<file path="config.mk">
export PLATFORM = ihp-sg13g2
export DESIGN_NAME = regfile_write_arbiter_flat
export DESIGN_NICKNAME = d
export VERILOG_FILES = /design/src/rtl/regfile_write_arbiter_if.sv /design/src/rtl/regfile_write_arbiter.sv /design/src/flat_wrapper.sv
export SDC_FILE = /design/constraint.sdc
export NUM_CORES = 1
export LEC_CHECK = 0
export BUFFER_PORTS_ARGS = -buffer_cell sg13g2_buf_2
export CAP_MARGIN = 20
export CORE_MARGIN = 20
export CORE_UTILIZATION = 62
export DETAILED_ROUTE_END_ITERATION = 10
export MAX_ROUTING_LAYER = Metal4
export PLACE_DENSITY = 0.84
export SYNTH_ARGS = -nofsm -noshare
export SYNTH_HDL_FRONTEND = slang
export SYNTH_SLANG_ARGS = --single-unit
</file>
<file path="constraint.sdc">
create_clock -name clock -period 3.3 [get_ports clock]
set_input_delay 0.66 -clock clock [delete_from_list [all_inputs] [get_ports clock]]
set_output_delay 0.66 -clock clock [all_outputs]
set_load 0.02 [all_outputs]
</file>
<file path="src/rtl/regfile_write_arbiter_if.sv">
// -----------------------------------------------------------------------------
// regfile_write_arbiter_if
// Bundles the two requester handshakes (A = ALU writeback, B = memory-load
// writeback) and the register-file write port driven by the arbiter.
//   a_valid/a_ready/a_reg/a_data : requester A push channel
//   b_valid/b_ready/b_reg/b_data : requester B push channel
//   ctrl_writeEnable/ctrl_writeReg/data_writeReg : registered write port
//   grant_a/grant_b : registered source of the current output slot
//   busy            : either requester FIFO holds an entry
// master = requester/register-file side, slave = arbiter side.
// -----------------------------------------------------------------------------
interface regfile_write_arbiter_if #(
    parameter int DATA_WIDTH = 32,
    parameter int ADDR_WIDTH = 5
);
    logic                  a_valid;
    logic                  a_ready;
    logic [ADDR_WIDTH-1:0] a_reg;
    logic [DATA_WIDTH-1:0] a_data;

    logic                  b_valid;
    logic                  b_ready;
    logic [ADDR_WIDTH-1:0] b_reg;
    logic [DATA_WIDTH-1:0] b_data;

    logic                  ctrl_writeEnable;
    logic [ADDR_WIDTH-1:0] ctrl_writeReg;
    logic [DATA_WIDTH-1:0] data_writeReg;
    logic                  grant_a;
    logic                  grant_b;
    logic                  busy;

    modport master (
        output a_valid, a_reg, a_data,
        output b_valid, b_reg, b_data,
        input  a_ready, b_ready,
        input  ctrl_writeEnable, ctrl_writeReg, data_writeReg,
        input  grant_a, grant_b, busy
    );

    modport slave (
        input  a_valid, a_reg, a_data,
        input  b_valid, b_reg, b_data,
        output a_ready, b_ready,
        output ctrl_writeEnable, ctrl_writeReg, data_writeReg,
        output grant_a, grant_b, busy
    );
endinterface

</file>
<file path="src/rtl/regfile_write_arbiter.sv">
// -----------------------------------------------------------------------------
// regfile_write_arbiter
// Shares the single register-file write port between requester A and
// requester B. Each requester pushes (register, data) pairs into its own
// FIFO_DEPTH-entry circular FIFO; a round-robin arbiter pops at most one head
// per cycle into a registered write port. Writes to r0 are consumed (grant
// pulses) but the write strobe stays low.
// Ports:
//   clock      : rising-edge system clock
//   ctrl_reset : synchronous active-high reset
//   bus        : slave side of regfile_write_arbiter_if (both push channels,
//                write port, grants, busy)
// -----------------------------------------------------------------------------
module regfile_write_arbiter #(
    parameter int DATA_WIDTH = 32,
    parameter int ADDR_WIDTH = 5,
    parameter int FIFO_DEPTH = 2
) (
    input  logic                    clock,
    input  logic                    ctrl_reset,
    regfile_write_arbiter_if.slave  bus
);
    localparam int PTR_W = $clog2(FIFO_DEPTH);
    localparam int CNT_W = $clog2(FIFO_DEPTH + 1);

    typedef struct packed {
        logic [ADDR_WIDTH-1:0] dst;
        logic [DATA_WIDTH-1:0] data;
    } entry_t;

    typedef enum logic {
        SRC_A = 1'b0,
        SRC_B = 1'b1
    } src_e;

    // Index 0 = requester A, index 1 = requester B throughout.
    entry_t           mem_q    [2][FIFO_DEPTH];
    entry_t           mem_d    [2][FIFO_DEPTH];
    logic [PTR_W-1:0] wr_ptr_q [2];
    logic [PTR_W-1:0] wr_ptr_d [2];
    logic [PTR_W-1:0] rd_ptr_q [2];
    logic [PTR_W-1:0] rd_ptr_d [2];
    logic [CNT_W-1:0] count_q  [2];
    logic [CNT_W-1:0] count_d  [2];

    src_e                  last_grant_q, last_grant_d;
    logic                  write_en_q,   write_en_d;
    logic [ADDR_WIDTH-1:0] write_reg_q,  write_reg_d;
    logic [DATA_WIDTH-1:0] write_data_q, write_data_d;
    logic                  grant_a_q,    grant_a_d;
    logic                  grant_b_q,    grant_b_d;

    logic   in_valid  [2];
    entry_t in_entry  [2];
    logic   ready     [2];
    logic   push      [2];
    logic   non_empty [2];
    logic   pop       [2];
    logic   pop_valid;
    src_e   pop_src;
    logic   pop_idx;
    entry_t head;

    // Push side: ready is a function of the stored count only, so a full FIFO
    // refuses a push even when it is being popped in the same cycle.
    always_comb begin
        in_valid[0] = bus.a_valid;
        in_valid[1] = bus.b_valid;
        in_entry[0] = '{dst: bus.a_reg, data: bus.a_data};
        in_entry[1] = '{dst: bus.b_reg, data: bus.b_data};
        for (int i = 0; i < 2; i++) begin
            ready[i]     = (count_q[i] != CNT_W'(FIFO_DEPTH));
            push[i]      = in_valid[i] && ready[i];
            non_empty[i] = (count_q[i] != '0);
        end
    end

    // Round-robin on FIFO heads: a tie goes to the source that did not win
    // last time. Decided from stored counts, so a fresh push is never popped
    // in its own cycle.
    always_comb begin
        pop_valid = 1'b0;
        pop_src   = SRC_A;
        if (non_empty[0] && non_empty[1]) begin
            pop_valid = 1'b1;
            pop_src   = (last_grant_q == SRC_A) ? SRC_B : SRC_A;
        end else if (non_empty[0]) begin
            pop_valid = 1'b1;
            pop_src   = SRC_A;
        end else if (non_empty[1]) begin
            pop_valid = 1'b1;
            pop_src   = SRC_B;
        end
        pop_idx = (pop_src == SRC_B);
        pop[0]  = pop_valid && (pop_src == SRC_A);
        pop[1]  = pop_valid && (pop_src == SRC_B);
        head    = mem_q[pop_idx][rd_ptr_q[pop_idx]];
    end

    // Next-state logic for FIFOs, arbiter history and the output register.
    // NOTE: every variable gets its hold value first so no path through the
    // block leaves it unassigned, which would otherwise infer a latch.
    always_comb begin
        mem_d         = mem_q;
        wr_ptr_d      = wr_ptr_q;
        rd_ptr_d      = rd_ptr_q;
        count_d       = count_q;
        last_grant_d  = last_grant_q;
        write_en_d    = 1'b0;
        grant_a_d     = 1'b0;
        grant_b_d     = 1'b0;
        write_reg_d   = write_reg_q;
        write_data_d  = write_data_q;

        for (int i = 0; i < 2; i++) begin
            if (push[i]) begin
                mem_d[i][wr_ptr_q[i]] = in_entry[i];
                // Pointers wrap naturally because FIFO_DEPTH is a power of 2.
                wr_ptr_d[i] = wr_ptr_q[i] + PTR_W'(1);
            end
            if (pop[i]) begin
                rd_ptr_d[i] = rd_ptr_q[i] + PTR_W'(1);
            end
            case ({push[i], pop[i]})
                2'b10:   count_d[i] = count_q[i] + CNT_W'(1);
                2'b01:   count_d[i] = count_q[i] - CNT_W'(1);
                default: count_d[i] = count_q[i];
            endcase
        end

        if (pop_valid) begin
            last_grant_d = pop_src;
            write_reg_d  = head.dst;
            write_data_d = head.data;
            // r0 is hardwired zero: the entry is consumed but never written.
            write_en_d   = (head.dst != '0);
            grant_a_d    = (pop_src == SRC_A);
            grant_b_d    = (pop_src == SRC_B);
        end
    end

    // NOTE: sequential state uses non-blocking assignments so every flop
    // samples the pre-edge values regardless of statement order.
    always_ff @(posedge clock) begin
        if (ctrl_reset) begin
            for (int i = 0; i < 2; i++) begin
                wr_ptr_q[i] <= '0;
                rd_ptr_q[i] <= '0;
                count_q[i]  <= '0;
            end
            last_grant_q <= SRC_B;
            write_en_q   <= 1'b0;
            write_reg_q  <= '0;
            write_data_q <= '0;
            grant_a_q    <= 1'b0;
            grant_b_q    <= 1'b0;
        end else begin
            wr_ptr_q     <= wr_ptr_d;
            rd_ptr_q     <= rd_ptr_d;
            count_q      <= count_d;
            last_grant_q <= last_grant_d;
            write_en_q   <= write_en_d;
            write_reg_q  <= write_reg_d;
            write_data_q <= write_data_d;
            grant_a_q    <= grant_a_d;
            grant_b_q    <= grant_b_d;
        end
    end

    // NOTE: FIFO storage is deliberately not reset; an entry is only ever read
    // after it has been written, because count gates every pop.
    always_ff @(posedge clock) begin
        mem_q <= mem_d;
    end

    assign bus.a_ready          = ready[0];
    assign bus.b_ready          = ready[1];
    assign bus.busy             = non_empty[0] || non_empty[1];
    assign bus.ctrl_writeEnable = write_en_q;
    assign bus.ctrl_writeReg    = write_reg_q;
    assign bus.data_writeReg    = write_data_q;
    assign bus.grant_a          = grant_a_q;
    assign bus.grant_b          = grant_b_q;

endmodule

</file>
<file path="src/flat_wrapper.sv">
// flat-port wrapper written by rule: the top's interface ports become plain ports
module regfile_write_arbiter_flat 
#(
    parameter int DATA_WIDTH = 32,
    parameter int ADDR_WIDTH = 5,
    parameter int FIFO_DEPTH = 2
)
  (clock, ctrl_reset, bus_a_valid, bus_a_reg, bus_a_data, bus_b_valid, bus_b_reg, bus_b_data, bus_a_ready, bus_b_ready, bus_ctrl_writeEnable, bus_ctrl_writeReg, bus_data_writeReg, bus_grant_a, bus_grant_b, bus_busy);
  regfile_write_arbiter_if #(.DATA_WIDTH(DATA_WIDTH), .ADDR_WIDTH(ADDR_WIDTH)) bus_i ();
  input  logic clock;
  input  logic ctrl_reset;
  input wire logic [$bits(bus_i.a_valid)-1:0] bus_a_valid;
  input wire logic [$bits(bus_i.a_reg)-1:0] bus_a_reg;
  input wire logic [$bits(bus_i.a_data)-1:0] bus_a_data;
  input wire logic [$bits(bus_i.b_valid)-1:0] bus_b_valid;
  input wire logic [$bits(bus_i.b_reg)-1:0] bus_b_reg;
  input wire logic [$bits(bus_i.b_data)-1:0] bus_b_data;
  output wire logic [$bits(bus_i.a_ready)-1:0] bus_a_ready;
  output wire logic [$bits(bus_i.b_ready)-1:0] bus_b_ready;
  output wire logic [$bits(bus_i.ctrl_writeEnable)-1:0] bus_ctrl_writeEnable;
  output wire logic [$bits(bus_i.ctrl_writeReg)-1:0] bus_ctrl_writeReg;
  output wire logic [$bits(bus_i.data_writeReg)-1:0] bus_data_writeReg;
  output wire logic [$bits(bus_i.grant_a)-1:0] bus_grant_a;
  output wire logic [$bits(bus_i.grant_b)-1:0] bus_grant_b;
  output wire logic [$bits(bus_i.busy)-1:0] bus_busy;
  assign bus_i.a_valid = bus_a_valid;
  assign bus_i.a_reg = bus_a_reg;
  assign bus_i.a_data = bus_a_data;
  assign bus_i.b_valid = bus_b_valid;
  assign bus_i.b_reg = bus_b_reg;
  assign bus_i.b_data = bus_b_data;
  assign bus_a_ready = bus_i.a_ready;
  assign bus_b_ready = bus_i.b_ready;
  assign bus_ctrl_writeEnable = bus_i.ctrl_writeEnable;
  assign bus_ctrl_writeReg = bus_i.ctrl_writeReg;
  assign bus_data_writeReg = bus_i.data_writeReg;
  assign bus_grant_a = bus_i.grant_a;
  assign bus_grant_b = bus_i.grant_b;
  assign bus_busy = bus_i.busy;
  regfile_write_arbiter #(.DATA_WIDTH(DATA_WIDTH), .ADDR_WIDTH(ADDR_WIDTH), .FIFO_DEPTH(FIFO_DEPTH)) u_core (.clock(clock), .ctrl_reset(ctrl_reset), .bus(bus_i));
endmodule
</file>
==> out/results.ini, run 1 <==
[timing]
setup_tns_ps = 0
rsz0062_at_grt = false
final_hold_viol_count = 0
fin_skew_ps = 4.65
fmax_mhz = 489
drv_fanout = 1
period_minus_slack_ps = 2050
slew_headroom_pct = 81.1
tightest_slew_ps = 475
setup_viol = 0
setup_slack_ps = 1250
drv_slew = 0
min_period_over_period_pct = 62.0

[logic_synthesis]
synth_seq_cells = 197
synth_ff_type = dfrbpq_1
synth_cell_types = 24
syn-mean-instance-area_um2 = 21.6
syn_inst = 750
ys_seq_area_share_pct = 59.7
syn_area_um2 = 16200
yosysWarnings = 1

[clock_tree]
ctsHoldBuffers = 0
cts_resized = 0
cts_tree = done
post-cts-setup-buffer-count = 0
numCtsBuffers = 49
root_buffer = buf_8
clockBufferDepth = 3
clock_sinks = 197
h-tree-depth = 5
clk_latency_ps = 370
clk_pin_slew_ps = 30

[floorplan]
well_tap_count = 0
ioPinCount = 121
die_w_um = 202
initial_core_util_pct = 63.2
rows = 42
core_um2 = 25600
die_y_um = 202
design.die.area_um2 = 40600

[final_layout]
drive_gt1_share_pct = 15.1
area_growth_pct = 24.6
seq_area_um2 = 9650
nNetsFinal = 1206
nFillCells = 998
multi_input_area_um2 = 5960
n_antenna_cell = 0
fin_cells = 1131

[global_route]
globalRoute.totalOverflow = 0
grt_pass1_vias = 6536
grt_usage_pct = 13.3
grt_pass1_wl_um = 44500
grt_max_degree = 17
grt_antenna_before_repair = 0

[run_status]
failed_checks = max-fanout violations
status = finished, violations left

[power]
total_power_mw = 8.86
vdd_drop_max_uv = 10200
leakage_nw = 489
power_per_cell_area_nw_per_um2 = 440

[min_path]
min_from = u_core.bus.data_writeReg[25]
hold_path.class = reg -> reg
hold_depth = 2
min_to = u_core.bus.data_writeReg[25]

[job]
drv_cap = 0

[critical_path]
cp_max_fo = 8
critPathLaunchType = flip-flop
rrSetupSlack_ps = 1520
critPathArrivalTime_ps = 1390
cp-startpoint = u_core.count_q[0]
rr_endpoint = u_core.bus.data_writeReg[10]
crit_required_ps = 2640
end_kind = primary output
rr_worst_depth = 10
worstSetupPathType = reg -> out
r2r_start = u_core.count_q[0]

[drt]
num_vias = 6066
avgViaCountPerCell = 5.36
firstDrtPassIters = 4
postRouteAntennaNets = 0
wirelength_um = 28700
wl_per_cell_um = 25.4
first_iter_violations = 256
drc = 0

[placed_design]
post-place-ws_ps = 1230
port_buffers = 120
dp_cells = 1077
place_congestion = 0.637
hpwl_um = 22300

==> worst max-delay path, cell delays in order, from the launching register on <==
cell and delay [ps]:
dfrbpq_1 220, nor2_1 220, and2_1 230, inv_1 200, buf_2 150
==> metal layers <==
layer	up-vias	global-route usage (%)	wire, µm
Metal5	-	-	0
Metal4	0	0.121	854
Metal3	109	14.7	12300
Metal2	2654	24.8	15500
Metal1	3303	-	-
==> state kept, by name, indices dropped and copies added (netlist names) <==
name,flops
u_core.count_q,4
u_core.bus.grant_a,1
u_core.last_grant_q,1
u_core.bus.grant_b,1
u_core.wr_ptr_q,2
u_core.bus.data_writeReg,32
u_core.mem_q,148
u_core.bus.ctrl_writeReg,5
u_core.bus.ctrl_writeEnable,1
u_core.rd_ptr_q,2
==> cells in the mapped netlist (2+ instances only) <==
cell type,number,area [µm²]
dfrbpq_1,197,9650
mux2_1,181,3280
nand2_1,114,827
a21oi_1,74,671
o21ai_1,45,408
nor2b_1,34,308
buf_1,23,167
buf_2,23,209
nor2_1,13,94.3
buf_4,6,87.1
nand2b_1,6,54.4
a221oi_1,5,72.6
inv_1,5,27.2
nor3_1,5,45.4
xor2_1,5,72.6
buf_8,3,70.8
xnor2_1,3,43.5
nand3_1,2,18.1
==> through the flow <==
stage,instance area (µm²),utilization (%),hold WS (ps)
2_1_floorplan,17600,-,297
3_5_place_dp,18600,72.8,283
3_3_place_gp,18600,72.8,279
4_1_cts,20200,78.8,291
5_1_grt,20200,78.8,308
6_report,20200,78.8,286
==> cell families after synthesis <==
| logic type | after synthesis | synth area share, % |
|---|---|---|
| flops | 197 | 59.7 |
| buf+inv | 60 | 3.47 |
| xor+xnor | 8 | 0.718 |
| other cells | 1 | 0.0449 |
| compound gates | 124 | 7.12 |
| mux | 181 | 20.3 |
| simple gates | 179 | 8.70 |
==> where the power goes <==
group          internal [mW]  switching [mW]
Clock                   1.44           0.710
Sequential              4.38           0.302
Combinational          0.975            1.06
Total                   6.80            2.07
==> layout make-up <==
cell class                 count  area share, %
multi-input combinational    492           29.6
inverter                       5          0.135
timing repair buffer         186           7.77
clock buffer                  49           7.46
clock inverter                 5          0.135
tie                          197           7.09
sequential                   197           47.9
==> layout by cell type, fill, tap and decap left out <==
cell type	n
inv_1	10
nand2b_1	6
nor2b_2	1
nand3_1	2
nor3_1	5
nor4_1	1
and2_1	1
nor2_1	13
a21oi_1	74
mux2_1	181
buf_8	33
nand2_1	114
xnor2_1	3
nor2b_1	34
a221oi_1	5
nand2b_2	1
dfrbpq_1	197
nand3b_1	1
buf_1	66
o21ai_1	45
xor2_1	5
tiehi	197
buf_2	120
buf_16	16
==> worst max path at each step <==
stage,slack [ps],depth (start not counted),endpoint
global placement,1290,6,u_core.mem_q[118]
floorplan,1810,6,bus_busy
CTS,1220,4,bus_busy
detailed placement,1230,6,u_core.mem_q[119]
global route,1120,4,bus_busy
finish,1250,4,bus_busy
Power figures use the tool's default switching activity.
==> run 2, diff against run 1 <==
--- a/config.mk
+++ b/config.mk
@@ -8,10 +8,10 @@
 export BUFFER_PORTS_ARGS = -buffer_cell sg13g2_buf_2
 export CAP_MARGIN = 20
 export CORE_MARGIN = 20
-export CORE_UTILIZATION = 62
+export CORE_UTILIZATION = 52
 export DETAILED_ROUTE_END_ITERATION = 10
 export MAX_ROUTING_LAYER = Metal4
-export PLACE_DENSITY = 0.84
+export PLACE_DENSITY = 0.74
 export SYNTH_ARGS = -nofsm -noshare
 export SYNTH_HDL_FRONTEND = slang
 export SYNTH_SLANG_ARGS = --single-unit
==> constraint.sdc (replaced) <==
create_clock -name clock -period 1.7 [get_ports clock]
set_input_delay 0.34 -clock clock [delete_from_list [all_inputs] [get_ports clock]]
set_output_delay 0.34 -clock clock [all_outputs]
set_load 0.02 [all_outputs]
==> out/results.ini, run 2 (synthesis results as in run 1) <==
[timing]
slew_headroom_pct = 87.3  ; +6.2 points
drv_fanout = 1  ; unchanged
fin_skew_ps = 9.15  ; +4.50 ps
fmax_mhz = 646
min_period_over_period_pct = 91.1
final_hold_viol_count = 0  ; unchanged
period_minus_slack_ps = 1550
drv_slew = 0  ; unchanged
rsz0062_at_grt = false
setup_tns_ps = 0  ; unchanged
setup_viol = 0  ; unchanged
hold_ws_ps = 158  ; -128 ps
tightest_slew_ps = 318  ; -157 ps

[placed_design]
place_congestion = 0.669  ; +5.1%
port_buffers = 120  ; unchanged
hpwl_um = 22800  ; +2.3%

[run_status]
status = finished, violations left
failed_checks = max-fanout violations

[clock_tree]
post-cts-setup-buffer-count = 0  ; unchanged
numCtsBuffers = 49  ; unchanged
clk_pin_slew_ps = 30  ; about the same
cts_tree = done
clock_sinks = 197  ; unchanged
root_buffer = buf_8
clockBufferDepth = 3  ; unchanged
clk_latency_ps = 380  ; about the same
h-tree-depth = 5  ; unchanged

[global_route]
grt_usage_pct = 11.7  ; -1.6 points
grt_pass1_wl_um = 45600  ; +2.6%
globalRoute.totalOverflow = 0  ; unchanged
grt_antenna_before_repair = 0  ; unchanged
grt_max_degree = 17  ; unchanged
grt_pass1_vias = 6673  ; +2.1%

[critical_path]
worstSetupPathType = reg -> out
cp_max_fo = 8  ; unchanged
critPathLaunchType = flip-flop
end_kind = primary output
crit_required_ps = 1360  ; -1280 ps
critPathArrivalTime_ps = 1210  ; -180 ps

[floorplan]
design.die.area_um2 = 46800  ; +15%
rows = 45  ; +7.1%
ioPinCount = 121  ; unchanged
well_tap_count = 0  ; unchanged
die_y_um = 216  ; +7.4%
core_um2 = 30000  ; +17%
die_w_um = 216  ; +7.4%
initial_core_util_pct = 54.0  ; -9.2 points

[power]
total_power_mw = 17.3  ; +95%
vdd_drop_max_uv = 14900  ; +46%
leakage_nw = 737  ; +51%
power_per_cell_area_nw_per_um2 = 850  ; +93%

[final_layout]
nFillCells = 1414  ; +42%
area_growth_pct = 25.8
post-route-util_pct = 67.9  ; -11 points
largest-register = u_core.mem_q
layout_common_cells = dfrbpq_1 (197), tiehi (197), mux2_1 (181)
largest_reg_flops = 148  ; unchanged
n_antenna_cell = 0  ; unchanged
nNetsFinal = 1220  ; +1.2%
drive_gt1_share_pct = 16.6  ; +1.5 points

[drt]
num_vias = 6022  ; -0.73%
wl_per_cell_um = 25.7  ; +0.94%
firstDrtPassIters = 4  ; unchanged
drc = 0  ; unchanged
wirelength_um = 29400  ; +2.2%
avgViaCountPerCell = 5.26  ; -1.9%
postRouteAntennaNets = 0  ; unchanged
first_iter_violations = 218  ; -15%

[job]
drv_cap = 0  ; unchanged

[min_path]
hold_path.class = in -> reg

[run 2: critical path, cell delays in order, from the launching register on]
cell      delay, ps
dfrbpq_1        210
nor2_1          180
and2_2          210
inv_2           110
buf_2           130
[run 2: path summary, 6_finish.rpt]
path	startpoint	cells past startpoint	slack, ps	to
setup / recovery	u_core.count_q[0]	4	150	bus_busy
hold / removal	bus_a_data[15]	2	160	u_core.mem_q[126]
setup reg to reg	u_core.count_q[3]	6	250	u_core.bus.ctrl_writeEnable
hold reg to reg	u_core.bus.data_writeReg[24]	2	290	u_core.bus.data_writeReg[24]
[run 2: cell type report]
| class | instances | area, µm² | share of cell area, % |
|---|---|---|---|
| tie cells | 197 | 1430 | 7.03 |
| repair buffers | 200 | 1750 | 8.58 |
| clock buffers | 49 | 1500 | 7.39 |
| multi-input cells | 492 | 5960 | 29.3 |
| inverters | 5 | 29.0 | 0.143 |
| flip-flops and latches | 197 | 9650 | 47.4 |
| clock inverters | 5 | 27.2 | 0.134 |
[run 2: what timing repair did]
item	4_1_cts	5_1_grt
resized for setup	1	1
hold buffers	0	0
endpoints found under the hold margin	0	0
gates cloned	0	0
pin swaps	0	0
endpoints found under the setup margin	1	1
[run 2: metal layers]
metal	wire, µm	GRT usage, %
Metal2	16200	21.0
Metal3	12900	13.6
Metal4	242	0.0280
Metal5	0	-
[run 2: metrics by stage]
| stage | cell area (µm²) | std cells | setup slack [ps] |
|---|---|---|---|
| after detailed placement | 18800 | 1091 | 252 |
| final | 20300 | 1145 | 151 |
| after global routing | 20300 | 1145 | 41.3 |
| after CTS | 20300 | 1145 | 54.5 |
| after floorplan | 17600 | 946 | 531 |
| after global placement | 18800 | 1091 | 287 |
[run 2: report_power, final]
| group | total (mW) | switching [mW] | internal, mW |
|---|---|---|---|
| clock | 4.18 | 1.38 | 2.80 |
| combinational | 4.04 | 2.08 | 1.96 |
| sequential | 9.08 | 0.584 | 8.50 |
| total | 17.3 | 4.04 | 13.3 |
==> run 3, diff against run 2 <==
--- a/config.mk
+++ b/config.mk
@@ -5,6 +5,7 @@
 export SDC_FILE = /design/constraint.sdc
 export NUM_CORES = 1
 export LEC_CHECK = 0
+export ABC_AREA = 1
 export BUFFER_PORTS_ARGS = -buffer_cell sg13g2_buf_2
 export CAP_MARGIN = 20
 export CORE_MARGIN = 20
==> out/results.ini, run 3 <==
[power]
leakage_nw = 748  ; +1.4%
vdd_drop_max_uv = 8850  ; -41%
power_per_cell_area_nw_per_um2 = 897  ; +5.5%
total_power_mw = 18.6  ; +7.5%

[final_layout]
drive_gt1_share_pct = 14.0  ; -2.6 points
largest_reg_flops = 148  ; unchanged
final_area_um2 = 20700  ; +1.9%
n_antenna_cell = 0  ; unchanged
area_growth_pct = 25.2
layout_common_cells = a21oi_1 (219), dfrbpq_1 (197), tiehi (197)
layout_commonest_cell = a21oi_1
nNetsFinal = 1526  ; +25%
post-route-util_pct = 67.0  ; -0.94 points
largest-register = u_core.mem_q
fin_cells = 1451  ; +27%

[critical_path]
end_kind = primary output
crit_required_ps = 1360  ; about the same
critPathArrivalTime_ps = 1110  ; -100 ps
rrSetupSlack_ps = 260  ; about the same
worstSetupPathType = reg -> out
rr_endpoint = u_core.bus.data_writeReg[17]
r2r_start = u_core.count_q[1]
cp_max_fo = 7  ; -1
rr_worst_depth = 8  ; +2
critPathLaunchType = flip-flop

[global_route]
grt_pass1_wl_um = 51500  ; +13%
grt_max_degree = 17  ; unchanged
globalRoute.totalOverflow = 0  ; unchanged
grt_antenna_before_repair = 0  ; unchanged
grt_pass1_vias = 8011  ; +20%
grt_usage_pct = 12.6  ; +0.90 points

[floorplan]
initial_core_util_pct = 53.5  ; -0.52 points
well_tap_count = 0  ; unchanged
die_y_um = 218  ; +0.95%
ioPinCount = 121  ; unchanged
die_w_um = 218  ; +0.95%
design.die.area_um2 = 47700  ; +1.9%
rows = 46  ; +2.2%
core_um2 = 31000  ; +3.3%

[logic_synthesis]
syn-mean-instance-area_um2 = 15.9  ; -26%
syn_area_um2 = 16600  ; +2.3%
ys_seq_area_share_pct = 58.3  ; -1.4 points
synth_top_cells_by_area = dfrbpq_1 (58%), a21oi_1 (12%), o21ai_1 (8.3%), inv_1 (5.1%), nand2_1 (4.3%)
synth_top_area_share_pct = 58.3  ; -1.4 points
yosysWarnings = 1  ; unchanged
synth_common_cells = a21oi_1 (219), dfrbpq_1 (197), inv_1 (156)
synth_seq_cells = 197  ; unchanged
synth_ff_type = dfrbpq_1
synth_most_common_cell = a21oi_1
syn_inst = 1042  ; +39%
synth_cell_types = 25  ; +4.2%
synth_top_area_cell = dfrbpq_1

[timing]
setup_tns_ps = 0  ; unchanged
drv_slew = 0  ; unchanged
period_minus_slack_ps = 1450  ; -99.4 ps
fmax_mhz = 690  ; +6.9%
fin_skew_ps = 9.63  ; +0.475 ps
drv_fanout = 1  ; unchanged
rsz0062_at_grt = false
setup_viol = 0  ; unchanged
setup_slack_ps = 251  ; +99.4 ps
min_period_over_period_pct = 85.3  ; -5.8 points
tightest_slew_ps = 221  ; -96.9 ps
final_hold_viol_count = 0  ; unchanged
slew_headroom_pct = 91.2  ; +3.9 points
hold_ws_ps = 142  ; -16.0 ps

[placed_design]
port_buffers = 120  ; unchanged
dp_cells = 1397  ; +28%
post-place-ws_ps = 289  ; +36.5 ps
place_congestion = 0.657  ; -1.8%
dpl_cell_area_um2 = 19200  ; +2.1%
hpwl_um = 25400  ; +12%

[clock_tree]
clk_latency_ps = 370  ; about the same
clk_pin_slew_ps = 30  ; about the same
ctsHoldBuffers = 0  ; unchanged
cts_resized = 0  ; -1
clockBufferDepth = 3  ; unchanged
numCtsBuffers = 49  ; unchanged
cts_tree = done
post-cts-setup-buffer-count = 0  ; unchanged
h-tree-depth = 5  ; unchanged
root_buffer = buf_8
clock_sinks = 197  ; unchanged

[drt]
num_vias = 7481  ; +24%
avgViaCountPerCell = 5.16  ; -2.0%
firstDrtPassIters = 5  ; +1
first_iter_violations = 278  ; +28%
drc = 0  ; unchanged
wirelength_um = 32100  ; +9.4%
wl_per_cell_um = 22.2  ; -14%
postRouteAntennaNets = 0  ; unchanged

[run_status]
status = finished, violations left
failed_checks = max-fanout violations

[min_path]
hold_path.class = in -> reg
min_to = u_core.mem_q[106]
hold_depth = 3  ; +1
min_from = bus_a_reg[0]

[job]
drv_cap = 0  ; unchanged

==> run 3: changes by cell type after synthesis, sizes merged, moves of 5 or more <==
cell    change
nor2       +72
nand2b     +35
buf        +12
nand2       -8
nor2b      -33
a21oi     +146
o21ai     +107
mux2      -179
a221oi      -5
xor2        -5
inv       +157
==> run 3: cell type report <==
type	count	area, µm²
timing repair buffer	226	1900
tie	197	1430
sequential	197	9650
inverter	162	911
clock inverter	5	27.2
clock buffer	49	1500
fill	1600	10200
multi-input combinational	615	5310
==> run 3: critical path, stage by stage, from the launching register on <==
cell      delay [ps]
dfrbpq_1         200
nand2b_2         150
nor2_1           120
inv_2            130
buf_2            130
==> run 3: worst max-delay path by stage <==
stage          cells after the start              start                      endpoint  slack [ps]
6_report                           4  u_core.count_q[1]                      bus_busy         250
5_1_grt                           10  u_core.count_q[2]  u_core.bus.data_writeReg[16]         140
4_1_cts                            4  u_core.count_q[1]                      bus_busy         230
3_5_place_dp                      10  u_core.count_q[2]  u_core.bus.data_writeReg[17]         290
3_3_place_gp                      10  u_core.count_q[2]  u_core.bus.data_writeReg[25]         370
2_1_floorplan                     12  u_core.count_q[2]   u_core.bus.ctrl_writeEnable         650
==> run 3: logic make-up (layout without fill, tap and decap cells) <==
group / after synthesis / count (layout) / share of synthesized area (%)
AO/OA/AOI/OAI: 372 / 372 / 20.4
XOR/XNOR: 1 / 1 / 0.0877
buffers and inverters: 229 / 442 / 9.57
flip-flops: 197 / 197 / 58.3
multiplexers: 2 / 2 / 0.219
other: 1 / 197 / 0.0438
AND/OR/NAND/NOR: 240 / 240 / 11.4
==> run 3: metal layers <==
metal	up-vias	wire length [µm]	track usage, %
Metal5	-	0	-
Metal4	0	568	0.111
Metal3	98	14200	14.7
Metal2	3262	17400	22.5
Metal1	4121	-	-
==> run 3: where the power goes <==
part	switching (mW)	internal, mW
Sequential	0.699	9.00
Combinational	2.97	1.75
Clock	1.39	2.80
Total	5.06	13.5
